This design was run with modified .lib files in place of the original ASAP7 PDK's. Gate delays, capacitances and power were changed (see the excerpt below), so these are not the results of the original ASAP7. The PDK's .lef, .gds and wire RC files are unchanged.

**src/rtl/fib_share_arbiter_if.sv**
```systemverilog
// fib_share_arbiter_if: bundles the requester side and the shared Fibonacci
// unit side of the arbiter into one connection.
//   req/n_in       requester levels and per-requester 4-bit indices
//   done/result/err  one-hot completion pulse, result and timeout flag
//   busy           arbiter not idle
//   fib_start/fib_n/fib_ready/fib_out  handshake with the shared unit
//   fsm_state      arbiter state, for observation only
// Unit handshake: fib_start is a single-cycle strobe that carries fib_n; the
// unit drops fib_ready after it sees the strobe and raises it again once
// fib_out holds the result. A job is complete only after fib_ready is seen
// low and then high again.
// Modports: master = the arbiter, slave = the surrounding environment.
interface fib_share_arbiter_if #(
  parameter int NREQ = 4
);
  logic [NREQ-1:0]   req;
  logic [4*NREQ-1:0] n_in;
  logic [NREQ-1:0]   done;
  logic [10:0]       result;
  logic              err;
  logic              busy;
  logic              fib_start;
  logic [3:0]        fib_n;
  logic              fib_ready;
  logic [10:0]       fib_out;
  logic [2:0]        fsm_state;

  modport master (
    input  req, n_in, fib_ready, fib_out,
    output done, result, err, busy, fib_start, fib_n, fsm_state
  );

  modport slave (
    output req, n_in, fib_ready, fib_out,
    input  done, result, err, busy, fib_start, fib_n, fsm_state
  );
endinterface

```
**src/rtl/fib_share_arbiter.sv**
```systemverilog
// fib_share_arbiter: round-robin sharing of one iterative Fibonacci unit
// among NREQ requesters. Indices 0 and 1 are answered directly without
// touching the unit, because the unit's counter never terminates for them.
// A watchdog converts a unit that never comes back into an error response.
// Ports:
//   clk  system clock, rising edge
//   rst  synchronous active-high reset
//   bus  fib_share_arbiter_if.master (requesters, unit handshake, fsm_state)
module fib_share_arbiter #(
  parameter int NREQ    = 4,
  parameter int TIMEOUT = 31
) (
  input logic                 clk,
  input logic                 rst,
  fib_share_arbiter_if.master bus
);

  localparam int IW = (NREQ > 1) ? $clog2(NREQ) : 1;
  localparam int WW = $clog2(TIMEOUT + 1);

  typedef enum logic [2:0] {
    IDLE      = 3'd0,
    ISSUE     = 3'd1,
    WAIT_LOW  = 3'd2,
    WAIT_HIGH = 3'd3,
    RESPOND   = 3'd4
  } state_t;

  state_t          state_q, state_d;
  logic [IW-1:0]   ptr_q;
  logic [IW-1:0]   winner_q;
  logic [3:0]      fib_n_q;
  logic [10:0]     res_q;
  logic            err_q;
  logic [WW-1:0]   wd_q;

  logic [IW-1:0]   pick;
  logic [3:0]      n_sel;
  logic            grant;
  logic            timeout;
  logic            unit_back;

  // First requester at or above ptr, wrapping at NREQ.
  always_comb begin : pick_blk
    int   idx;
    logic found;
    idx   = 0;
    found = 1'b0;
    pick  = '0;
    for (int k = 0; k < NREQ; k++) begin
      idx = int'(ptr_q) + k;
      if (idx >= NREQ) idx = idx - NREQ;
      if (!found && bus.req[IW'(idx)]) begin
        found = 1'b1;
        pick  = IW'(idx);
      end
    end
  end

  assign n_sel = bus.n_in[4*pick +: 4];

  // The unit carries no reset, so a grant also waits for it to be idle.
  assign grant     = (state_q == IDLE) && (|bus.req) && bus.fib_ready;
  assign unit_back = (state_q == WAIT_HIGH) && bus.fib_ready;
  // A result arriving on the last allowed cycle still wins over the timeout.
  assign timeout   = ((state_q == WAIT_LOW) || (state_q == WAIT_HIGH)) &&
                     (wd_q == WW'(TIMEOUT - 1)) && !unit_back;

  always_comb begin
    state_d = state_q;
    case (state_q)
      IDLE:      if (grant) state_d = (n_sel < 4'd2) ? RESPOND : ISSUE;
      ISSUE:     state_d = WAIT_LOW;
      WAIT_LOW:  if (timeout) state_d = RESPOND;
                 else if (!bus.fib_ready) state_d = WAIT_HIGH;
      WAIT_HIGH: if (unit_back || timeout) state_d = RESPOND;
      RESPOND:   state_d = IDLE;
      default:   state_d = IDLE;
    endcase
  end

  always_ff @(posedge clk) begin
    if (rst) begin
      state_q  <= IDLE;
      ptr_q    <= '0;
      winner_q <= '0;
      fib_n_q  <= '0;
      res_q    <= '0;
      err_q    <= 1'b0;
      wd_q     <= '0;
    end else begin
      state_q <= state_d;
      case (state_q)
        IDLE: begin
          if (grant) begin
            winner_q <= pick;
            err_q    <= 1'b0;
            wd_q     <= '0;
            if (n_sel < 4'd2) res_q <= {7'd0, n_sel};
            else              fib_n_q <= n_sel;
          end
        end
        WAIT_LOW, WAIT_HIGH: begin
          wd_q <= wd_q + WW'(1);
          if (unit_back) begin
            res_q <= bus.fib_out;
          end else if (timeout) begin
            res_q <= '0;
            err_q <= 1'b1;
          end
        end
        RESPOND: begin
          if (winner_q == IW'(NREQ - 1)) ptr_q <= '0;
          else                           ptr_q <= winner_q + IW'(1);
        end
        default: ;
      endcase
    end
  end

  // Completion outputs are qualified by RESPOND so they read 0 otherwise.
  assign bus.done      = (state_q == RESPOND) ? (NREQ'(1) << winner_q) : '0;
  assign bus.result    = (state_q == RESPOND) ? res_q : '0;
  assign bus.err       = (state_q == RESPOND) && err_q;
  assign bus.busy      = (state_q != IDLE);
  assign bus.fib_start = (state_q == ISSUE);
  assign bus.fib_n     = fib_n_q;
  assign bus.fsm_state = 3'(state_q);

endmodule

```
**src/flat_wrapper.sv**
```systemverilog
// flat-port wrapper written by rule: the top's interface ports become plain ports
module fib_share_arbiter_flat 
#(
  parameter int NREQ    = 4,
  parameter int TIMEOUT = 31
)
  (clk, rst, bus_req, bus_n_in, bus_fib_ready, bus_fib_out, bus_done, bus_result, bus_err, bus_busy, bus_fib_start, bus_fib_n, bus_fsm_state);
  fib_share_arbiter_if #(.NREQ(NREQ)) bus_i ();
  input logic clk;
  input logic rst;
  input wire logic [$bits(bus_i.req)-1:0] bus_req;
  input wire logic [$bits(bus_i.n_in)-1:0] bus_n_in;
  input wire logic [$bits(bus_i.fib_ready)-1:0] bus_fib_ready;
  input wire logic [$bits(bus_i.fib_out)-1:0] bus_fib_out;
  output wire logic [$bits(bus_i.done)-1:0] bus_done;
  output wire logic [$bits(bus_i.result)-1:0] bus_result;
  output wire logic [$bits(bus_i.err)-1:0] bus_err;
  output wire logic [$bits(bus_i.busy)-1:0] bus_busy;
  output wire logic [$bits(bus_i.fib_start)-1:0] bus_fib_start;
  output wire logic [$bits(bus_i.fib_n)-1:0] bus_fib_n;
  output wire logic [$bits(bus_i.fsm_state)-1:0] bus_fsm_state;
  assign bus_i.req = bus_req;
  assign bus_i.n_in = bus_n_in;
  assign bus_i.fib_ready = bus_fib_ready;
  assign bus_i.fib_out = bus_fib_out;
  assign bus_done = bus_i.done;
  assign bus_result = bus_i.result;
  assign bus_err = bus_i.err;
  assign bus_busy = bus_i.busy;
  assign bus_fib_start = bus_i.fib_start;
  assign bus_fib_n = bus_i.fib_n;
  assign bus_fsm_state = bus_i.fsm_state;
  fib_share_arbiter #(.NREQ(NREQ), .TIMEOUT(TIMEOUT)) u_core (.clk(clk), .rst(rst), .bus(bus_i));
endmodule
```
**config.mk**
```make
export PLATFORM = asap7
export DESIGN_NAME = fib_share_arbiter_flat
export DESIGN_NICKNAME = d
export VERILOG_FILES = /design/src/rtl/fib_share_arbiter_if.sv /design/src/rtl/fib_share_arbiter.sv /design/src/flat_wrapper.sv
export SDC_FILE = /design/constraint.sdc
export NUM_CORES = 1
export LEC_CHECK = 0
export BUFFER_PORTS_ARGS = -buffer_cell BUFx4_ASAP7_75t_R
export CORE_AREA = 1 1 8.7 8.9
export CORNER = TC
export CTS_CLUSTER_SIZE = 14
export DETAILED_ROUTE_END_ITERATION = 7
export DIE_AREA = 0 0 9.7 9.9
export GPL_TIMING_DRIVEN = 0
export PLACE_DENSITY = 0.73
export SYNTH_ARGS = -nofsm -noshare
export SYNTH_HDL_FRONTEND = slang
export SYNTH_SLANG_ARGS = --single-unit
export TC_NLDM_LIB_FILES = /design/modified/asap7sc7p5t_AO_RVT_TT_nldm_211120.lib /design/modified/asap7sc7p5t_INVBUF_RVT_TT_nldm_220122.lib /design/modified/asap7sc7p5t_OA_RVT_TT_nldm_211120.lib /design/modified/asap7sc7p5t_SIMPLE_RVT_TT_nldm_211120.lib /design/modified/asap7sc7p5t_SEQ_RVT_TT_nldm_220123.lib
```
**constraint.sdc**
```tcl
# times in ps, capacitances in fF
create_clock -name clk -period 410 [get_ports clk]
set_clock_uncertainty 10 [all_clocks]
set_input_delay 41 -clock clk [delete_from_list [all_inputs] [get_ports clk]]
set_output_delay 41 -clock clk [all_outputs]
set_load 3 [all_outputs]
```
**asap7_excerpts/config.mk**
```make
# From asap7/config.mk (excerpt)
# The design's config.mk overrides what is set with ?=.
export DONT_USE_CELLS          = *x1p*_ASAP7* *xp*_ASAP7*
export DONT_USE_CELLS          += SDF* ICG*
export IO_PLACER_H             ?= M4
export IO_PLACER_V             ?= M5
export PLACE_DENSITY ?= 0.60
export MIN_ROUTING_LAYER       ?= M2
export MIN_CLK_ROUTING_LAYER   ?= M4
export MAX_ROUTING_LAYER       ?= M7
```
**asap7_excerpts/tech.lef**
```lef
# From asap7/lef/asap7_tech_1x_201209.lef (excerpt)
LAYER M2
  TYPE ROUTING ;
  DIRECTION HORIZONTAL ;
  WIDTH 0.018 ;
  PITCH 0.045 0.036 ;
END M2
LAYER M3
  TYPE ROUTING ;
  DIRECTION VERTICAL ;
  PITCH 0.036 ;
  WIDTH 0.018 ;
END M3
LAYER M4
  TYPE ROUTING ;
  DIRECTION HORIZONTAL ;
  PITCH 0.048 ;
  WIDTH 0.024 ;
END M4
LAYER M5
  TYPE ROUTING ;
  DIRECTION VERTICAL ;
  PITCH 0.048 ;
  WIDTH 0.024 ;
END M5
LAYER M6
  TYPE ROUTING ;
  DIRECTION HORIZONTAL ;
  PITCH 0.064 ;
  WIDTH 0.032 ;
END M6
LAYER M7
  TYPE ROUTING ;
  DIRECTION VERTICAL ;
  PITCH 0.064 ;
  WIDTH 0.032 ;
  TYPE ROUTING ;
  DIRECTION VERTICAL ;
END M7
# From asap7/lef/asap7sc7p5t_28_R_1x_220121a.lef (excerpt)
SITE asap7sc7p5t
  CLASS CORE ;
  SIZE 0.054 BY 0.270 ;
END asap7sc7p5t
```
**asap7_excerpts/setRC.tcl**
```tcl
# From asap7/setRC.tcl (excerpt)
# Resistance in kohm and capacitance in fF, per um of wire. Final timing uses extracted values instead.
set_layer_rc -layer M2 -resistance 4.62311E-02 -capacitance 1.84542E-01
set_layer_rc -layer M3 -resistance 3.63251E-02 -capacitance 1.53955E-01
set_layer_rc -layer M4 -resistance 2.03083E-02 -capacitance 1.89434E-01
set_layer_rc -layer M5 -resistance 1.93005E-02 -capacitance 1.71593E-01
set_layer_rc -layer M6 -resistance 1.18619E-02 -capacitance 1.76146E-01
set_layer_rc -layer M7 -resistance 1.25311E-02 -capacitance 1.47030E-01
set_wire_rc -signal -resistance 3.23151E-02 -capacitance 1.73323E-01
set_wire_rc -clock -resistance 5.13971E-02 -capacitance 1.44549E-01
```
**asap7_excerpts/modified/cells.lib**
```liberty
/* modified .lib: these are not the original PDK's values */
/* Excerpt of the modified library that the flow read. Cells: for some kinds of gate, the type with
   the most instances after synthesis. It also covers part of the worst setup path after synthesis.
   Some of that path's arcs have their delay table, with only the index points near the path's slews
   and loads. Further tables are examples, with their first few index points only. All files have
   the units and conditions of the first. Everything else is left out. */
/* /design/modified/asap7sc7p5t_AO_RVT_TT_nldm_211120.lib (modified) */
library (asap7sc7p5t_AO_RVT_TT_nldm_211120) {
  delay_model : table_lookup;
  capacitive_load_unit (1,ff);
  leakage_power_unit : "1pW";
  time_unit : "1ps";
  voltage_unit : "1V";
  input_threshold_pct_fall : 50;
  input_threshold_pct_rise : 50;
  nom_voltage : 0.7;
  output_threshold_pct_fall : 50;
  output_threshold_pct_rise : 50;
  slew_lower_threshold_pct_fall : 10;
  slew_lower_threshold_pct_rise : 10;
  slew_upper_threshold_pct_fall : 90;
  slew_upper_threshold_pct_rise : 90;
  lu_table_template (delay_template_7x7_x1) {
    variable_1 : input_net_transition;
    variable_2 : total_output_net_capacitance;
  }
  cell (AO211x2_ASAP7_75t_R) {
    area : 0.23328;
    pin (Y) {
      direction : output;
      function : "(A1 * A2) + (B) + (C)";
      timing () {
        related_pin : "A2";
        timing_sense : positive_unate;
        timing_type : combinational;
        cell_rise (delay_template_7x7_x1) {
          index_1 ("80, 160, 320");
          index_2 ("1.44, 2.88");
          values ( \
            "51.4571, 56.3961", \
            "65.3434, 70.5307", \
            "85.1658, 90.7298" \
          );
        }
      }
    }
    pin (A1) {
      direction : input;
      capacitance : 0.895605;
    }
    pin (A2) {
      direction : input;
      capacitance : 0.843866;
    }
    pin (B) {
      direction : input;
      capacitance : 0.811933;
    }
    pin (C) {
      direction : input;
      capacitance : 0.85127;
    }
  }
  cell (AO21x1_ASAP7_75t_R) {
    area : 0.08748;
    leakage_power () {
      value : 303.332;
    }
    pin (Y) {
      direction : output;
      function : "(A1 * A2) + (B)";
    }
    pin (A1) {
      direction : input;
      capacitance : 0.550465;
    }
    pin (A2) {
      direction : input;
      capacitance : 0.56432;
    }
    pin (B) {
      direction : input;
      capacitance : 0.56503;
    }
  }
}
/* /design/modified/asap7sc7p5t_INVBUF_RVT_TT_nldm_220122.lib (modified) */
library (asap7sc7p5t_INVBUF_RVT_TT_nldm_211120) {
  lu_table_template (delay_template_7x7_x1) {
    variable_1 : input_net_transition;
    variable_2 : total_output_net_capacitance;
  }
  cell (BUFx12f_ASAP7_75t_R) {
    area : 0.26244;
    pin (Y) {
      direction : output;
      function : "A";
      timing () {
        related_pin : "A";
        timing_sense : positive_unate;
        timing_type : combinational;
        cell_rise (delay_template_7x7_x1) {
          index_1 ("10, 20");
          index_2 ("5.76, 11.52");
          values ( \
            "15.0953, 17.3968", \
            "17.9727, 20.2632" \
          );
        }
      }
    }
    pin (A) {
      direction : input;
      capacitance : 3.20975;
    }
  }
  cell (BUFx2_ASAP7_75t_R) {
    area : 0.0729;
    leakage_power () {
      value : 171.897;
    }
    pin (Y) {
      direction : output;
      function : "A";
    }
    pin (A) {
      direction : input;
      capacitance : 0.731962;
    }
  }
  cell (INVx1_ASAP7_75t_R) {
    area : 0.04374;
    leakage_power () {
      value : 69.0644;
    }
    pin (Y) {
      direction : output;
      function : "!A";
      timing () {
        related_pin : "A";
        timing_sense : negative_unate;
        timing_type : combinational;
        cell_rise (delay_template_7x7_x1) {
          index_1 ("5, 10, 20");
          index_2 ("0.72, 1.44");
          values ( \
            "8.42672, 12.0063", \
            "10.6132, 14.1714", \
            "14.1437, 18.6277" \
          );
        }
      }
    }
    pin (A) {
      direction : input;
      capacitance : 0.706718;
    }
  }
}
/* /design/modified/asap7sc7p5t_OA_RVT_TT_nldm_211120.lib (modified) */
library (asap7sc7p5t_OA_RVT_TT_nldm_211120) {
  lu_table_template (delay_template_7x7_x1) {
    variable_1 : input_net_transition;
    variable_2 : total_output_net_capacitance;
  }
  power_lut_template (power_template_7x7_x1) {
    variable_1 : input_transition_time;
    variable_2 : total_output_net_capacitance;
  }
  cell (OA211x2_ASAP7_75t_R) {
    area : 0.11664;
    leakage_power () {
      value : 272.527;
    }
    pin (Y) {
      direction : output;
      function : "(A1 * B * C) + (A2 * B * C)";
      timing () {
        related_pin : "A1";
        timing_sense : positive_unate;
        timing_type : combinational;
        cell_fall (delay_template_7x7_x1) {
          index_1 ("40, 80");
          index_2 ("1.44, 2.88");
          values ( \
            "55.4952, 60.8791", \
            "66.7872, 72.4783" \
          );
        }
      }
      internal_power () {
        related_pin : "C";
        when : "(!A1 * A2 * B)";
        rise_power (power_template_7x7_x1) {
          index_1 ("5, 10");
          index_2 ("1.44, 2.88, 5.76");
          values ( \
            "0.239011, 0.246862, 0.256892", \
            "0.236507, 0.244535, 0.255255" \
          );
        }
      }
    }
    pin (A1) {
      direction : input;
      capacitance : 0.63452;
    }
    pin (A2) {
      direction : input;
      capacitance : 0.67198;
    }
    pin (B) {
      direction : input;
      capacitance : 0.511956;
    }
    pin (C) {
      direction : input;
      capacitance : 0.52579;
    }
  }
  cell (OA21x2_ASAP7_75t_R) {
    area : 0.10206;
    pin (Y) {
      direction : output;
      function : "(A1 * B) + (A2 * B)";
      timing () {
        related_pin : "A2";
        timing_sense : positive_unate;
        timing_type : combinational;
        cell_rise (delay_template_7x7_x1) {
          index_1 ("10, 20");
          index_2 ("1.44, 2.88, 5.76");
          values ( \
            "30.3033, 35.3731, 44.1499", \
            "34.6125, 39.7287, 48.4969" \
          );
        }
      }
    }
    pin (A1) {
      direction : input;
      capacitance : 0.721089;
    }
    pin (A2) {
      direction : input;
      capacitance : 0.760358;
    }
    pin (B) {
      direction : input;
      capacitance : 0.74445;
    }
  }
  cell (OAI21x1_ASAP7_75t_R) {
    area : 0.11664;
    pin (Y) {
      direction : output;
      function : "(!A1 * !A2) + (!B)";
      timing () {
        related_pin : "A1";
        timing_sense : negative_unate;
        timing_type : combinational;
        cell_rise (delay_template_7x7_x1) {
          index_1 ("10, 20");
          index_2 ("5.76, 11.52");
          values ( \
            "43.5669, 74.3966", \
            "48.1225, 78.8168" \
          );
        }
      }
    }
    pin (A1) {
      direction : input;
      capacitance : 1.44612;
    }
    pin (A2) {
      direction : input;
      capacitance : 1.23825;
    }
    pin (B) {
      direction : input;
      capacitance : 1.6259;
    }
  }
}
/* /design/modified/asap7sc7p5t_SIMPLE_RVT_TT_nldm_211120.lib (modified) */
library (asap7sc7p5t_SIMPLE_RVT_TT_nldm_211120) {
  lu_table_template (delay_template_7x7_x1) {
    variable_1 : input_net_transition;
    variable_2 : total_output_net_capacitance;
  }
  power_lut_template (power_template_7x7_x1) {
    variable_1 : input_transition_time;
    variable_2 : total_output_net_capacitance;
  }
  cell (AND2x2_ASAP7_75t_R) {
    area : 0.08748;
    leakage_power () {
      value : 383.452;
    }
    pin (Y) {
      direction : output;
      function : "(A * B)";
      timing () {
        related_pin : "A";
        timing_sense : positive_unate;
        timing_type : combinational;
        cell_rise (delay_template_7x7_x1) {
          index_1 ("5, 10");
          index_2 ("1.44, 2.88");
          values ( \
            "27.274, 32.3033", \
            "28.9741, 33.9883" \
          );
        }
      }
      internal_power () {
        related_pin : "B";
        rise_power (power_template_7x7_x1) {
          index_1 ("5, 10");
          index_2 ("1.44, 2.88");
          values ( \
            "0.152334, 0.159231", \
            "0.149392, 0.156213" \
          );
        }
      }
    }
    pin (A) {
      direction : input;
      capacitance : 0.628324;
    }
    pin (B) {
      direction : input;
      capacitance : 0.684219;
    }
  }
  cell (NAND2x1_ASAP7_75t_R) {
    area : 0.08748;
    leakage_power () {
      value : 172.435;
    }
    pin (Y) {
      direction : output;
      function : "(!A) + (!B)";
      timing () {
        related_pin : "A";
        timing_sense : negative_unate;
        timing_type : combinational;
        cell_rise (delay_template_7x7_x1) {
          index_1 ("5, 10, 20");
          index_2 ("0.72, 1.44");
          values ( \
            "10.4809, 13.4747", \
            "12.2134, 15.3055", \
            "15.9082, 18.942" \
          );
        }
      }
    }
    pin (A) {
      direction : input;
      capacitance : 1.00008;
    }
    pin (B) {
      direction : input;
      capacitance : 1.00023;
    }
  }
  cell (NOR2x1_ASAP7_75t_R) {
    area : 0.08748;
    leakage_power () {
      value : 161.664;
    }
    pin (Y) {
      direction : output;
      function : "(!A * !B)";
      timing () {
        related_pin : "A";
        timing_sense : negative_unate;
        timing_type : combinational;
        cell_rise (delay_template_7x7_x1) {
          index_1 ("5, 10, 20");
          index_2 ("0.72, 1.44, 2.88");
          values ( \
            "12.155, 15.8294, 23.068", \
            "14.1242, 17.8276, 25.1039", \
            "17.2507, 21.3716, 28.687" \
          );
        }
      }
    }
    pin (A) {
      direction : input;
      capacitance : 1.41192;
    }
    pin (B) {
      direction : input;
      capacitance : 1.43422;
    }
  }
  cell (OR3x1_ASAP7_75t_R) {
    area : 0.08748;
    leakage_power () {
      value : 128.422;
    }
    pin (Y) {
      direction : output;
      function : "(A) + (B) + (C)";
      timing () {
        related_pin : "A";
        timing_sense : positive_unate;
        timing_type : combinational;
        cell_rise (delay_template_7x7_x1) {
          index_1 ("5, 10");
          index_2 ("0.72, 1.44");
          values ( \
            "16.4978, 20.2926", \
            "18.5757, 22.3633" \
          );
        }
      }
    }
    pin (A) {
      direction : input;
      capacitance : 0.632915;
    }
    pin (B) {
      direction : input;
      capacitance : 0.591776;
    }
    pin (C) {
      direction : input;
      capacitance : 0.592082;
    }
  }
  cell (XNOR2x2_ASAP7_75t_R) {
    area : 0.16038;
    leakage_power () {
      value : 340.613;
    }
    pin (Y) {
      direction : output;
      function : "(A * B) + (!A * !B)";
      timing () {
        related_pin : "A";
        timing_sense : positive_unate;
        timing_type : combinational;
        when : "B";
        cell_rise (delay_template_7x7_x1) {
          index_1 ("5, 10");
          index_2 ("1.44, 2.88");
          values ( \
            "24.5785, 28.7265", \
            "25.8744, 30.0219" \
          );
        }
      }
    }
    pin (A) {
      direction : input;
      capacitance : 1.11855;
    }
    pin (B) {
      direction : input;
      capacitance : 1.0814;
    }
  }
}
/* /design/modified/asap7sc7p5t_SEQ_RVT_TT_nldm_220123.lib (modified) */
library (asap7sc7p5t_SEQ_RVT_TT_nldm_220123) {
  lu_table_template (delay_template_7x7) {
    variable_1 : input_net_transition;
    variable_2 : total_output_net_capacitance;
  }
  power_lut_template (passive_power_template_7x1) {
    variable_1 : input_transition_time;
  }
  cell (DFFHQNx1_ASAP7_75t_R) {
    area : 0.2916;
    leakage_power () {
      value : 454.879;
    }
    pin (QN) {
      direction : output;
      function : "IQN";
      timing () {
        related_pin : "CLK";
        timing_sense : non_unate;
        timing_type : rising_edge;
        cell_fall (delay_template_7x7) {
          index_1 ("5, 10, 20");
          index_2 ("2.88, 5.76");
          values ( \
            "78.3967, 94.9237", \
            "80.7085, 97.236", \
            "85.0592, 101.591" \
          );
        }
      }
    }
    pin (CLK) {
      direction : input;
      capacitance : 0.455747;
      internal_power () {
        when : "(!D * !QN)";
        fall_power (passive_power_template_7x1) {
          index_1 ("5, 10");
          values ( \
            "0.723035, 0.71871" \
          );
        }
      }
    }
    pin (D) {
      direction : input;
      capacitance : 0.536469;
    }
    ff (IQN,IQNN) {
      clocked_on : "CLK";
      next_state : "!D";
    }
  }
}
```
(results with the modified .lib)
## After elaboration in Yosys (flattened, before gate mapping)

Cells that the tools add are included.

- Register bits: 28
- Input port bits: 34
- Output and inout port bits: 25
- Logic and storage cells: 110

- Add/sub/neg operators: 9
- Order comparisons: 9
- Equal/unequal tests: 13
- Shift operators: 2
- Multiplexer cells: 43
- Bitwise gates (word level): 1
- Reduce and logical (&&, ||, !) cells: 26

Operator list:

| kind | count |
|---|---|
| $mux 11 | 5 |
| $pmux 11 s2 | 1 |
| $mux 2 | 9 |
| $lt 2x4->1 const B | 4 |
| $shiftx 16x5->4 | 1 |
| $mux 3 | 5 |
| $mux 1 | 14 |
| $pmux 3 s4 | 1 |
| $pmux 5 s2 | 1 |
| $ge 3x3->1 const B | 3 |
| $logic_and 1x1->1 | 9 |
| $bmux 1 s2 | 4 |
| $reduce_and 4->1 | 2 |
| $sub 2x1->2 const B | 4 |
| $add 2x2->3 const B | 2 |
| $eq 3x2->1 const B | 2 |
| $ne 2x2->1 const B | 3 |
| $reduce_and 3->1 | 2 |
| $add 5x1->5 const B | 1 |
| $eq 5x5->1 const B | 1 |
| $mux 5 | 1 |
| $logic_not 1->1 | 4 |
| $lt 4x2->1 const B | 1 |
| $mux 4 | 1 |
| 19 further kinds | 22 |

## Depth between registers and ports, before layout

- Depth in word-level cells: 20
- Gate-level depth with buffers: 10
- Depth with buffers taken out: 7

## Least setup slack after synthesis

OpenSTA, ideal clock, no wires.

- Path type: flip-flop to flip-flop
- Start point: reg u_core.ptr_q[1]
- End point: reg u_core.res_q[10]
- Library setup time: 27.1 ps
- Arrival time: 404.1 ps
- Required time: 372.9 ps
- Path slack: -31.2 ps
- Cell stages (with the launch flop): 10
- Buffers on the path: 3
- Period minus slack after synthesis: 441.2 ps
- Path through: DFFHQNx1 -> OA211x2 -> BUFx6f -> OAI21x1 -> AO211x2 -> AO22x2 -> BUFx6f -> BUFx12f -> OA211x2 -> OA21x2

- Cells in the longest elaborated chain, start to end: 19
- Elaborated cells on any way between the ends: 44
- Classes of those cells: 7 x add/sub; 5 x order compare; 1 x eq/ne; 1 x shift; 23 x mux; 7 x reduce/logical

RTL lines:

| item | line | source |
|---|---|---|
| start: declaration | fib_share_arbiter.sv:30 | `logic [IW-1:0] ptr_q;` |
| start signal: assignment | fib_share_arbiter.sv:114 | `else ptr_q <= winner_q + IW'(1);` |
| parallel branches: the longest is 14 deep, another holds $add 2x1->3 | - |  |
| $mux 2 (*) | fib_share_arbiter.sv:53 | `if (!found && bus.req[IW'(idx)]) begin` |
| $shiftx 16x5->4 (*) | fib_share_arbiter.sv:60 | `assign n_sel = bus.n_in[4*pick +: 4];` |
| $lt 4x2->1 (*) | fib_share_arbiter.sv:99 | `if (n_sel < 4'd2) res_q <= {7'd0, n_sel};` |
| $ne 2x2->1 (no source line) (*) | - |  |
| $reduce_and 4->1 (no source line) (*) | - |  |
| end signal: assignment | fib_share_arbiter.sv:99 |  |
| end signal: assignment | fib_share_arbiter.sv:106 | `res_q <= bus.fib_out;` |
| end: declaration | fib_share_arbiter.sv:33 | `logic [10:0] res_q;` |

Every way passes the cells marked *. The select of a mux whose other input is x is not followed.
A chain may end at the register's enable or synchronous reset.

## Worst setup path after layout

- Start point: reg u_core.ptr_q[1]
- End point: reg u_core.res_q[8]

The elaborated chain is that of the path after synthesis.

## Use of the excerpt's cells after synthesis

Instances and area:

| library cell | count | total area (µm²) |
|---|---|---|
| INVx1 | 30 | 1.312 |
| DFFHQNx1 | 28 | 8.165 |
| OA211x2 | 24 | 2.799 |
| AND2x2 | 20 | 1.750 |
| NOR2x1 | 19 | 1.662 |
| OA21x2 | 17 | 1.735 |
| OR3x1 | 10 | 0.875 |
| AO21x1 | 9 | 0.787 |
| NAND2x1 | 8 | 0.700 |
| BUFx2 | 7 | 0.510 |
| AO211x2 | 6 | 1.400 |
| OAI21x1 | 3 | 0.350 |
| BUFx12f | 1 | 0.262 |
| XNOR2x2 | 1 | 0.160 |
| other types (16) | 40 | 4.899 |
| all cells | 223 | 27.367 |

## Worst setup path after synthesis, arc by arc

OpenSTA, ideal clock, no wires.

- Path type: flip-flop to flip-flop
- Launch clock arrival: 0.0 ps

Arc by arc:

| library cell | pins | transitions | slew at the input (ps) | output load (fF) | cell delay (ps) | arrival at the output (ps) |
|---|---|---|---|---|---|---|
| DFFHQNx1 | CLK to QN | rise to fall | 0.0 | 3.53 | 79.8 | 79.8 |
| OA211x2 | A1 to Y | fall to fall | 51.9 | 1.65 | 59.7 | 139.5 |
| BUFx6f | A to Y | fall to fall | 22.5 | 6.50 | 22.0 | 161.5 |
| OAI21x1 | A1 to Y | fall to rise | 11.0 | 7.85 | 55.2 | 216.7 |
| AO211x2 | A2 to Y | rise to rise | 102.0 | 1.03 | 53.9 | 270.5 |
| AO22x2 | A2 to Y | rise to rise | 16.1 | 1.65 | 32.5 | 303.0 |
| BUFx6f | A to Y | rise to rise | 16.6 | 6.98 | 19.5 | 322.5 |
| BUFx12f | A to Y | rise to rise | 13.0 | 7.83 | 16.8 | 339.3 |
| OA211x2 | A1 to Y | rise to rise | 9.9 | 0.76 | 35.1 | 374.4 |
| OA21x2 | A2 to Y | rise to rise | 15.9 | 0.54 | 29.7 | 404.1 |

- Arrival time: 404.1 ps
- Required time: 372.9 ps
- Path slack: -31.2 ps

(results with the modified .lib)
==> flow_metrics.tcl <==
set metrics [dict create \
    report.power.total_w 0.000452 \
    final_standard_cell_count_with_taps_included_and_fillers_excluded 356 \
    preCtsSetupSlack_ps -53.8 \
    clockPowerShare_pct 7.8 \
    postRouteWirelength_um 557 \
    route.detailed.vias_per_inst 6.17 \
    maximum_achievable_frequency_mhz 2280 \
    finished_layout_cell_area_um2 36.7 \
    fin_hold_ws_ps 12.0 \
    starting_density_of_the_core_pct 47.2 \
    numPortBuffers 58 \
    arrival_ps 480 \
    post_synth_instance_area_um2 27.4 \
    hp-class "in2reg" \
    number_of_i_o_pins 59 \
    area_of_the_die_um2 96.0 \
    globalRoute.totalOverflow 0 \
    crit_path_max_fanout 6 \
    power_frac_comb_pct 59.4 \
    dominant_combinational_cell_family_by_area_after_synthesis "compound AO/OA/AOI/OAI gates" \
    netlist_top_cells_area "DFFHQNx1 (30%), OA211x2 (10%), AND2x2 (6.4%)" \
    dp_cells 337 \
    finalNetCount 335 \
    antennaDiodeCount 0 \
    total_of_endpoints_with_negative_setup_slack_in_the_final_report 17 \
    cts_tree "done" \
    violations_in_the_final_reports "negative setup slack" \
    core_area_um2 58.0 \
    timing.max_slew.rel_slack_pct 72.8 \
    synth_xor_xnor_area_share_pct 1.17 \
    worst_setup_path_startpoint "u_core.ptr_q[1]" \
    timing.final.crit_period_ps 439 \
    synth_simple_gate_area_share_pct 22.9 \
    gr-usage-all-layers_pct 7.27 \
    synth_nets 257 \
    filler_cell_count 340 \
    yosys_warning_count 1 \
    ys_ff_latch 28 \
    multi_input_comb_area_um2 16.5 \
    p_sw_share_pct 39.1 \
    timing.rr.start "u_core.ptr_q[1]" \
    drive_above_1_share_pct 57.0 \
    timing.final.crit_share_pct 107 \
    result_of_the_run "complete, but fails checks" \
    path_clk_slew_ps 40 \
    maxCapViolCount 0 \
    endpoint_kind "flip-flop" \
    synth_adder_area_share_pct 0 \
    remaining_drc_errors 0 \
    cts-htree-levels 1 \
    rsz0062_at_grt "yes" \
    wire_per_inst_um 1.56 \
    number_of_design_rule_violations_left_by_the_first_detailed_router_iteration 29 \
    synth_compound_area_share_pct 36.0 \
    synth_top_cell_area_share_pct 29.8 \
    setup_ws_ps -28.8 \
    postPlaceCellArea_um2 35.0 \
    synth.avg_cell_area_um2 0.123 \
    path_class "reg2reg" \
    insertion_delay_ps 47 \
    vdd_drop_max_mv 2.74 \
    max-clock-path-buffers 2 \
    cts-root-buf "BUFx2" \
    ant_nets 0 \
    grt_start_max_net_pins 16 \
    cts_sinks 28 \
    route.vias.total 2196 \
    cts_made_buffers 3 \
    rows 28 \
    static-leakage-power_nw 63.7 \
    synth_cell_type_count 30 \
    synth-seq-area-share_pct 29.8 \
    detailedRoute.firstPassIterationCount 4 \
    report.final.hold_viol_count 0 \
    globalplace.congestion 0.521 \
    timing.critical_path.from_type "flip-flop" \
    grt_pass1_vias 2072 \
    die_h_um 9.90 \
    hold_start "bus_fib_out[0]" \
    die_width_um 9.70 \
    area.growth.synth_to_final_pct 34.1 \
    detailedPlacementHpwl_um 438 \
    postSynthCellCount 223 \
    first_pass_grt_wire_length_um 930 \
    p_sw_w 0.000177 \
    power_report.internal_total_w 0.000276 \
    regArea_um2 8.16 \
    finalMaxSlewViolations 0 \
    power.density_cell_area_nw_per_um2 12300 \
    required_ps 451 \
    seq_power_share_pct 32.8 \
    worst_tran_pin_value_ps 87.0 \
    synth_largest_area_cell "DFFHQNx1" \
]
-- cells in the final DEF, fill, tap and decap left out, types with 10 or more instances in the layout --
cell type and count:
OR3x1 10, INVx1 28, DFFHQNx1 28, AND2x2 20
BUFx4 58, BUFx3 17, OA211x2 24, NOR2x1 19
OA21x2 17
-- cells in the mapped netlist --
| master | count |
|---|---|
| OR4x1 | 1 |
| BUFx3 | 1 |
| INVx1 | 30 |
| AO211x2 | 6 |
| AOI22x1 | 1 |
| INVx2 | 1 |
| AOI221x1 | 1 |
| OR2x2 | 3 |
| AO33x2 | 2 |
| AO22x2 | 1 |
| AO21x1 | 9 |
| BUFx6f | 3 |
| AO221x1 | 2 |
| OAI21x1 | 3 |
| AOI21x1 | 7 |
| AOI211x1 | 5 |
| BUFx12f | 1 |
| OR5x1 | 1 |
| NOR2x1 | 19 |
| AND2x2 | 20 |
| OR3x1 | 10 |
| AND3x1 | 9 |
| OA21x2 | 17 |
| BUFx2 | 7 |
| XNOR2x2 | 1 |
| NAND2x1 | 8 |
| BUFx5 | 1 |
| DFFHQNx1 | 28 |
| OA211x2 | 24 |
| XOR2x2 | 1 |
-- worst paths after layout --
path / end / slack [ps] / depth (start not counted)
setup / recovery: u_core.res_q[8] / -29 / 9
hold / removal: u_core.res_q[0] / 12 / 3
setup reg to reg: u_core.res_q[8] / -29 / 9
hold reg to reg: u_core.err_q / 74 / 1
-- layout make-up --
cell class / instances / area share (%)
well taps: 56 / 4.45
flip-flops and latches: 28 / 22.2
multi-input cells: 151 / 44.9
repair buffers: 74 / 20.1
clock buffers: 4 / 0.914
plain buffers: 12 / 3.58
inverters: 31 / 3.81
-- cell families (layout without fill, tap and decap cells) --
family / count (synthesis) / in the layout
simple gates: 71 / 71
buf+inv: 44 / 121
xor+xnor: 2 / 2
flops: 28 / 28
compound gates: 78 / 78
-- critical path, cell delays in order (launching register included) --
cell and delay [ps]:
DFFHQNx1 99, AND2x2 49, OA21x2 37, AO221x1 41, BUFx3 23, AO211x2 30, AO22x2 45, BUFx3 27
OA211x2 45, OA21x2 35
-- per-layer routing --
metal / wire length (µm) / track usage [%]
M7: 0 / 0
M2: 242 / 16.7
M5: 20 / 2.68
M3: 242 / 13.7
M6: 0 / 0
M4: 51 / 2.32
-- repair_timing --
action | CTS | global route
pin swaps | 17 | 3
hold endpoints to repair | 0 | 0
gates cloned | 2 | 0
setup endpoints to repair | 29 | 26
hold buffers | 0 | 0
setup buffers | 13 | 1
gates resized for setup | 4 | 2
-- power by group through the flow --
stage               clock network, W  registers, W  logic, W
detailed placement                 0      0.000157  0.000242
floorplan                          0      0.000156  0.000197
global placement                   0      0.000158  0.000242
CTS                        0.0000358      0.000149  0.000270
finish                     0.0000352      0.000148  0.000269
global route               0.0000375      0.000149  0.000281
-- stage by stage --
step | TNS, ps | util (%)
2_1_floorplan | -405 | -
3_3_place_gp | -763 | 60.3
3_5_place_dp | -769 | 60.3
4_1_cts | -418 | 63.4
5_1_grt | -564 | 63.3
6_report | -420 | 63.3
-- flip-flops by register name, indices dropped and copies added (netlist names) --
register	count
u_core.bus.fib_n	4
u_core.ptr_q	2
u_core.bus.fsm_state	3
u_core.err_q	1
u_core.winner_q	2
u_core.wd_q	5
u_core.res_q	11
Note: power is estimated with default switching activity, not from simulation.
